===== src/rtl/vga_sync_gen.sv =====
`default_nettype none
`timescale 1ns/1ps
// ============================================================================
// Module   : vga_sync_gen
// Brief    : VGA raster counters with registered sync/draw/position decodes.
//            Optional 8-bit frame counter when VGA_FRAME_CNT_EN is defined.
// Revision : 1.0 - initial release
// ============================================================================
module vga_sync_gen #(
  parameter int H_VISIBLE = 640,
  parameter int H_FP      = 16,
  parameter int H_SYNC    = 96,
  parameter int H_BP      = 48,
  parameter int V_VISIBLE = 480,
  parameter int V_FP      = 10,
  parameter int V_SYNC    = 2,
  parameter int V_BP      = 33
) (
  input  logic       pixelclock,
  input  logic       resetn,
  input  logic       en,
  output logic       hsinc,
  output logic       vsinc,
  output logic       draw,
  output logic [9:0] h_pos,
  output logic [9:0] v_pos,
  output logic       frame_start
`ifdef VGA_FRAME_CNT_EN
  ,
  output logic [7:0] frame_cnt
`endif
);

  localparam int c_H_TOTAL = H_VISIBLE + H_FP + H_SYNC + H_BP;
  localparam int c_V_TOTAL = V_VISIBLE + V_FP + V_SYNC + V_BP;

  localparam logic [9:0] c_H_LAST     = 10'(c_H_TOTAL - 1);
  localparam logic [9:0] c_V_LAST     = 10'(c_V_TOTAL - 1);
  localparam logic [9:0] c_H_VIS      = 10'(H_VISIBLE);
  localparam logic [9:0] c_V_VIS      = 10'(V_VISIBLE);
  localparam logic [9:0] c_HS_START   = 10'(H_VISIBLE + H_FP);
  localparam logic [9:0] c_HS_END     = 10'(H_VISIBLE + H_FP + H_SYNC);
  localparam logic [9:0] c_VS_START   = 10'(V_VISIBLE + V_FP);
  localparam logic [9:0] c_VS_END     = 10'(V_VISIBLE + V_FP + V_SYNC);

  logic [9:0] r_h_cnt;
  logic [9:0] r_v_cnt;
  logic       r_hsinc;
  logic       r_vsinc;
  logic       r_draw;
  logic [9:0] r_h_pos;
  logic [9:0] r_v_pos;
  logic       r_frame_start;

  logic w_h_last;
  logic w_v_last;
  logic w_hsinc;
  logic w_vsinc;
  logic w_draw;
  logic w_frame_start;

  assign w_h_last      = (r_h_cnt == c_H_LAST);
  assign w_v_last      = (r_v_cnt == c_V_LAST);
  assign w_hsinc       = !((r_h_cnt >= c_HS_START) && (r_h_cnt < c_HS_END));
  assign w_vsinc       = !((r_v_cnt >= c_VS_START) && (r_v_cnt < c_VS_END));
  assign w_draw        = (r_h_cnt < c_H_VIS) && (r_v_cnt < c_V_VIS);
  assign w_frame_start = (r_h_cnt == 10'd0) && (r_v_cnt == 10'd0);

  always_ff @(posedge pixelclock or negedge resetn) begin
    if (!resetn) begin
      r_h_cnt <= 10'd0;
      r_v_cnt <= 10'd0;
    end else if (en) begin
      r_h_cnt <= w_h_last ? 10'd0 : r_h_cnt + 10'd1;
      if (w_h_last) begin
        r_v_cnt <= w_v_last ? 10'd0 : r_v_cnt + 10'd1;
      end
    end
  end

  // Outputs decode the counter value present before this edge's advance,
  // so they lag the counters by exactly one enabled clock.
  always_ff @(posedge pixelclock or negedge resetn) begin
    if (!resetn) begin
      r_hsinc       <= 1'b1;
      r_vsinc       <= 1'b1;
      r_draw        <= 1'b0;
      r_h_pos       <= 10'd0;
      r_v_pos       <= 10'd0;
      r_frame_start <= 1'b0;
    end else if (en) begin
      r_hsinc       <= w_hsinc;
      r_vsinc       <= w_vsinc;
      r_draw        <= w_draw;
      r_h_pos       <= r_h_cnt;
      r_v_pos       <= r_v_cnt;
      r_frame_start <= w_frame_start;
    end
  end

  assign hsinc       = r_hsinc;
  assign vsinc       = r_vsinc;
  assign draw        = r_draw;
  assign h_pos       = r_h_pos;
  assign v_pos       = r_v_pos;
  assign frame_start = r_frame_start;

`ifdef VGA_FRAME_CNT_EN
  logic [7:0] r_frame_cnt;

  // Advances on the same edge that raises frame_start.
  always_ff @(posedge pixelclock or negedge resetn) begin
    if (!resetn) begin
      r_frame_cnt <= 8'd0;
    end else if (en && w_frame_start) begin
      r_frame_cnt <= r_frame_cnt + 8'd1;
    end
  end

  assign frame_cnt = r_frame_cnt;
`endif

endmodule
`default_nettype wire

===== config.mk =====
export PLATFORM = asap7
export DESIGN_NAME = vga_sync_gen
export DESIGN_NICKNAME = d
export VERILOG_FILES = /design/src/rtl/vga_sync_gen.sv
export SDC_FILE = /design/constraint.sdc
export NUM_CORES = 1
export LEC_CHECK = 0
export BUFFER_PORTS_ARGS = -buffer_cell BUFx2_ASAP7_75t_R
export CAP_MARGIN = 25
export CORE_ASPECT_RATIO = 0.75
export CORE_UTILIZATION = 53
export CORNER = BC
export DETAILED_ROUTE_END_ITERATION = 8
export PLACE_DENSITY = 0.88
export SYNTH_ARGS = -nofsm -noshare
export SYNTH_HDL_FRONTEND = slang
export SYNTH_SLANG_ARGS = --single-unit

===== constraint.sdc =====
# times in ps, capacitances in fF
create_clock -name pixelclock -period 190 [get_ports pixelclock]
set_input_delay 19 -clock pixelclock [delete_from_list [all_inputs] [get_ports pixelclock]]
set_output_delay 19 -clock pixelclock [all_outputs]
set_load 2 [all_outputs]

==> flow_metrics.tcl, run 1 <==
set metrics [dict create \
    post-route-period-util_pct 97.7 \
    crit_type "flip-flop to flip-flop" \
    dp_hpwl_um 473 \
    gp_congestion 0.562 \
    hp-class "input pin to asynchronous set/reset pin" \
    drt_iter0_markers 37 \
    initial_utilization_pct 55.9 \
    worstPathMaxFanout 9 \
    drv_slew 0 \
    relSlewSlack_pct 67.8 \
    die_area_sq_um 97.0 \
    tightest_slew_ps 103 \
    max_freq_mhz 5390 \
    syn_area_per_cell_sq_um 0.146 \
    worstSetupStartpointType "flip-flop" \
    cts-root-buf "BUFx2" \
    vias 2355 \
    fin_crit_ps 186 \
    yosys_warnings 1 \
    port_buffers 26 \
    post_cts.repair.setup_buffers 0 \
    cts.path.max_buffers 2 \
    hold_viol_final 0 \
    n_fill_cell 323 \
    status "finished clean" \
    overflow 0 \
    synth-seq-cells 44 \
    synthCells 222 \
    synth_seq_area_share_pct 51.3 \
    total_power_mw 1.17 \
    drv_cap 0 \
    die_y_um 8.78 \
    arrival_ps 215 \
    startpoint "r_h_cnt[0]" \
    endpoint_kind "flip-flop" \
    area_growth_pct 21.8 \
    drc 0 \
    peakVddDrop_uv 7360 \
    rows 24 \
    grtUsageTotal_pct 8.12 \
    drive_above_1_share_pct 34.0 \
    ys_types 27 \
    core_sq_um 58.1 \
    final_util_pct 68.2 \
    leakagePower_nw 21.5 \
    io_pins 27 \
    nNetsFinal 312 \
    clkTransAtPathRegs_ps 29 \
    postRouteAntennaNets 0 \
    diodes 0 \
    cts_buffers 5 \
    rsz0062_at_grt "no" \
    fin_tns_setup_ps 0 \
    via_per_inst 6.60 \
    setup_viol 0 \
    drt-total-wl_um 613 \
    avgRoutedWirePerCell_um 1.72 \
    crit_required_ps 220 \
    fin_skew_ps 4.58 \
    syn_area_sq_um 32.5 \
    cts_tree "done" \
    cts.sinks 44 \
    grt_pass1_vias 2104 \
    insertion_delay_ps 40 \
    htree_num_levels 2 \
    dr.pass1.iters 2 \
    grt_pass1_wl_mm 1.01 \
    regToRegStartpoint "r_h_cnt[0]" \
    die_w_um 11.0 \
    grt_max_degree 45 \
    power.density_cell_area_mw_per_mm2 29400 \
]
[what timing repair did]
| item | in CTS | in global routing |
|---|---|---|
| setup endpoints to repair | 0 | 3 |
| hold endpoints to repair | 15 | 0 |
| resized for setup | 0 | 2 |
| hold buffers | 4 | 0 |
[layout by cell type, fill, tap and decap left out, drive strengths merged, types with 2 or more instances in the layout]
master     netlist  routed
BUF             15      59
DFFASRHQN       44      44
TIEHI            1      44
INV             37      37
NAND2           23      23
OA21            23      23
OR3             10      10
OR4              8       8
AND4             7       7
XNOR2            7       7
AND3             6       6
NOR2             5       5
OAI21            5       5
AND2             5       5
OR2              4       4
AND5             4       4
AO21             3       3
XOR2             3       3
AOI21            3       3
OR5              3       3
OA211            2       2
[metal layers]
layer / vias to the layer above / wire length [um] / GRT usage [%] / share of wire, %
M6: 0 / 0 / 0 / 0
M3: 172 / 304 / 16.4 / 50
M1: 854 / - / - / -
M5: 0 / 10 / 1.22 / 1.6
M7: - / 0 / 0 / 0
M4: 19 / 82 / 2.28 / 13
M2: 1310 / 215 / 19.6 / 35
[Yosys cell counts]
library cell | number | area share [%]
AND2x2 | 5 | 1.3
AND3x1 | 6 | 1.6
AND4x1 | 7 | 2.2
AND5x1 | 4 | 1.4
AO21x1 | 3 | 0.81
AO32x1 | 1 | 0.36
AOI211x1 | 1 | 0.54
AOI21x1 | 3 | 1.1
BUFx2 | 12 | 2.7
BUFx3 | 2 | 0.54
BUFx6f | 1 | 0.45
DFFASRHQNx1 | 44 | 51
INVx1 | 37 | 5.0
NAND2x1 | 23 | 6.2
NOR2x1 | 5 | 1.3
NOR3x1 | 1 | 0.49
OA211x2 | 2 | 0.72
OA21x2 | 23 | 7.2
OAI21x1 | 5 | 1.8
OAI22x1 | 1 | 0.45
OR2x2 | 4 | 1.1
OR3x1 | 10 | 2.7
OR4x1 | 8 | 2.5
OR5x1 | 3 | 1.1
TIEHIx1 | 1 | 0.13
XNOR2x2 | 7 | 3.5
XOR2x2 | 3 | 1.5
[power by group]
| group | switching, mW | internal, mW |
|---|---|---|
| Combinational | 0.259 | 0.238 |
| Sequential | 0.0464 | 0.432 |
| Clock | 0.107 | 0.0831 |
| Total | 0.412 | 0.753 |
[metrics by stage]
| stage | worst slack, ps | std cells | hold WS, ps | cell area [sq um] |
|---|---|---|---|---|
| finish | 4.33 | 357 | 5.82 | 39.6 |
| global route | 0.952 | 357 | 7.04 | 39.6 |
| CTS | 0.659 | 357 | 7.38 | 39.4 |
| detailed placement | 2.99 | 346 | 26.5 | 38.4 |
| global placement | 8.36 | 346 | 26.3 | 38.4 |
| floorplan | -1.36 | 265 | -6.79 | 34.4 |
[state kept, by name, indices dropped and copies added, names as in the netlist]
| signal | cells |
|---|---|
| h_pos | 10 |
| r_h_cnt | 10 |
| r_v_cnt | 10 |
| v_pos | 10 |
| draw | 1 |
| frame_start | 1 |
| hsinc | 1 |
| vsinc | 1 |
[cells by family (layout without fill, tap and decap cells)]
logic type                Yosys count  after routing  synth area share (%)
xor gates and xnor gates           10             10                  4.93
other                               1             44                 0.135
buffers and inverters              52             96                  8.66
AOI/OAI and AO/OA                  39             39                  13.0
and+or+nand+nor                    76             76                  22.0
DFF                                44             44                  51.3
[cell type report]
class                   count  area, sq um  area share (%)
clock buffers               7        0.714            1.80
inverters                  37         1.62            4.09
multi-input cells         125         13.2            33.2
flip-flops and latches     44         16.7            42.1
well taps                  48         1.40            3.53
tie cells                  44         1.92            4.86
repair buffers             52         4.11            10.4
[path summary, 6_finish.rpt]
check	endpoint	slack [ps]	depth (start not counted)
min	hsinc	6	4
max reg2reg	r_v_cnt[8]	4	4
min in group pixelclock	r_h_cnt[2]	10	3
max in group asynchronous	v_pos[2]	138	5
min reg2reg	vsinc	42	1
max	r_v_cnt[8]	4	4
[worst max-delay path, stage by stage (launching register included)]
cell and delay (ps):
DFFASRHQNx1 46, OR2x2 23, OR5x2 50, OR4x1 30, XOR2x2 25
(Power assumes the default switching activity.)
==> inputs of run 2 (changes only) <==
CORE_UTILIZATION = 35   (was 53)
PLACE_DENSITY = 0.66   (was 0.88)
==> run 2 against run 1 <==
Sequential cell count is the same. Via count shrank 4.5%. Setup slack gained 2.3 ps. Largest cell class unchanged. Clock skew shrank 2.0 ps. Critical path type unchanged. Non-clock buffer count grew 6. Cell count grew 5.3%. Total power grew 7.8%. Routed wire length grew 2.0%. Maximum frequency grew 1.2%. Design area grew 3.0%.
==> flow_metrics.tcl, run 2 (synthesis gave the netlist of run 1 again) <==
set metrics [dict create \
    die_w_um 13.1 \
    setup_viol 0 \
    drt-total-wl_um 625 \
    max_stage_delay_ps 47 \
    startpoint "r_h_cnt[0]" \
    tightest_slew_ps 48.4 \
    cts.path.max_buffers 2 \
    io_pins 27 \
    regToRegStartpoint "r_h_cnt[0]" \
    cpMaxStageDelayCell "DFFASRHQNx1" \
    grt_max_degree 21 \
    power.density_cell_area_mw_per_mm2 30800 \
    leakagePower_nw 22.6 \
    area_growth_pct 25.5 \
    rsz0062_at_grt "no" \
    overflow 0 \
    final_cell_mix "DFFASRHQNx1, TIEHIx1, INVx1" \
    final_cells 376 \
    port_buffers 26 \
    crit_type "flip-flop to flip-flop" \
    multiInputGateArea_sq_um 13.0 \
    relSlewSlack_pct 84.9 \
    drv_slew 0 \
    core_sq_um 89.7 \
    hold_viol_final 0 \
    worstSetupStartpointType "flip-flop" \
    crit_required_ps 220 \
    die_area_sq_um 136 \
    total_power_mw 1.26 \
    dp_hpwl_um 472 \
    fin_crit_ps 183 \
    postRouteAntennaNets 0 \
    nNetsFinal 318 \
    post-route-period-util_pct 96.5 \
    initial_utilization_pct 36.2 \
    clkTransAtPathRegs_ps 19 \
    fin_tns_setup_ps 0 \
    grt_pass1_vias 2097 \
    regArea_sq_um 16.7 \
    gp_congestion 0.550 \
    drv_cap 0 \
    insertion_delay_ps 43 \
    peakVddDrop_uv 15100 \
    dr.pass1.iters 2 \
    diodes 0 \
    status "finished clean" \
    max_freq_mhz 5450 \
    hold_slack_ps 4.63 \
    final_util_pct 45.5 \
    drc 0 \
    hp-class "input pin to asynchronous set/reset pin" \
    drt_iter0_markers 75 \
    via_per_inst 5.98 \
    grt_pass1_wl_mm 1.01 \
    cts-root-buf "BUFx4" \
    htree_num_levels 2 \
    critPathTopFamily "simple AND/OR/NAND/NOR gates" \
    place_inst 363 \
    endpoint_kind "flip-flop" \
    arrival_ps 213 \
    drive_above_1_share_pct 34.8 \
    grtUsageTotal_pct 5.87 \
    path_buf_inv 1 \
    die_y_um 10.3 \
    cp_cell_sequence "BUFx6f, NOR2x1, AND5x1, AND3x1, XNOR2x2" \
    rows 30 \
    cts_tree "done" \
    fin_skew_ps 2.57 \
    worstPathMaxFanout 5 \
    avgRoutedWirePerCell_um 1.66 \
    cts.sinks 44 \
    cts_buffers 5 \
    n_fill_cell 451 \
    vias 2250 \
]
run 2: worst paths after layout:
kind | end | depth (start not counted) | slack [ps]
min in group pixelclock | vsinc | 4 | 12
max | r_v_cnt[5] | 5 | 7
max in group asynchronous | v_pos[5] | 5 | 141
min reg2reg | vsinc | 1 | 41
max reg2reg | r_v_cnt[5] | 5 | 7
min | vsinc | 4 | 5
run 2: repair_timing:
action | in CTS | in global routing
setup endpoints to repair | 0 | 1
setup buffers | 0 | 1
hold buffers | 4 | 0
resized for setup | 0 | 0
endpoints found under the hold margin | 17 | 0
run 2: per-stage QoR:
step,cell area [sq um],setup slack [ps]
finish,40.8,6.60
CTS,40.7,5.19
detailed placement,39.2,8.82
global placement,39.2,10.3
floorplan,34.4,-1.36
global route,40.8,2.32
run 2: area by class of cell:
cell class              instances  area share [%]
inverters                      37            3.97
multi-input cells             125            31.8
repair buffers                 58            11.5
flip-flops and latches         44            40.9
tie cells                      44            4.72
well taps                      60            4.29
clock buffers                   8            2.82
run 2: worst register-to-register path, delay by kind of cell (launching register included):
kind                      cells  stage delay, ps
and+or+nand+nor               3              81
DFF                           1              47
xor gates and xnor gates      1              23
buffers and inverters         1              19
run 2: per-layer routing:
| layer | vias up | global-route usage (%) | wire (um) | share of wire, % |
|---|---|---|---|---|
| M4 | 18 | 2.32 | 50 | 8.0 |
| M5 | 0 | 1.90 | 14 | 2.2 |
| M6 | 0 | 0 | 0 | 0 |
| M3 | 102 | 10.0 | 277 | 44 |
| M7 | - | 0 | 0 | 0 |
| M1 | 867 | - | - | - |
| M2 | 1263 | 14.8 | 282 | 45 |
run 2: power breakdown:
part | switching [mW] | internal (mW) | leakage, nW
registers | 0.0505 | 0.433 | 5.43
clock network | 0.114 | 0.157 | 0.989
logic | 0.250 | 0.251 | 16.2
total | 0.415 | 0.841 | 22.6
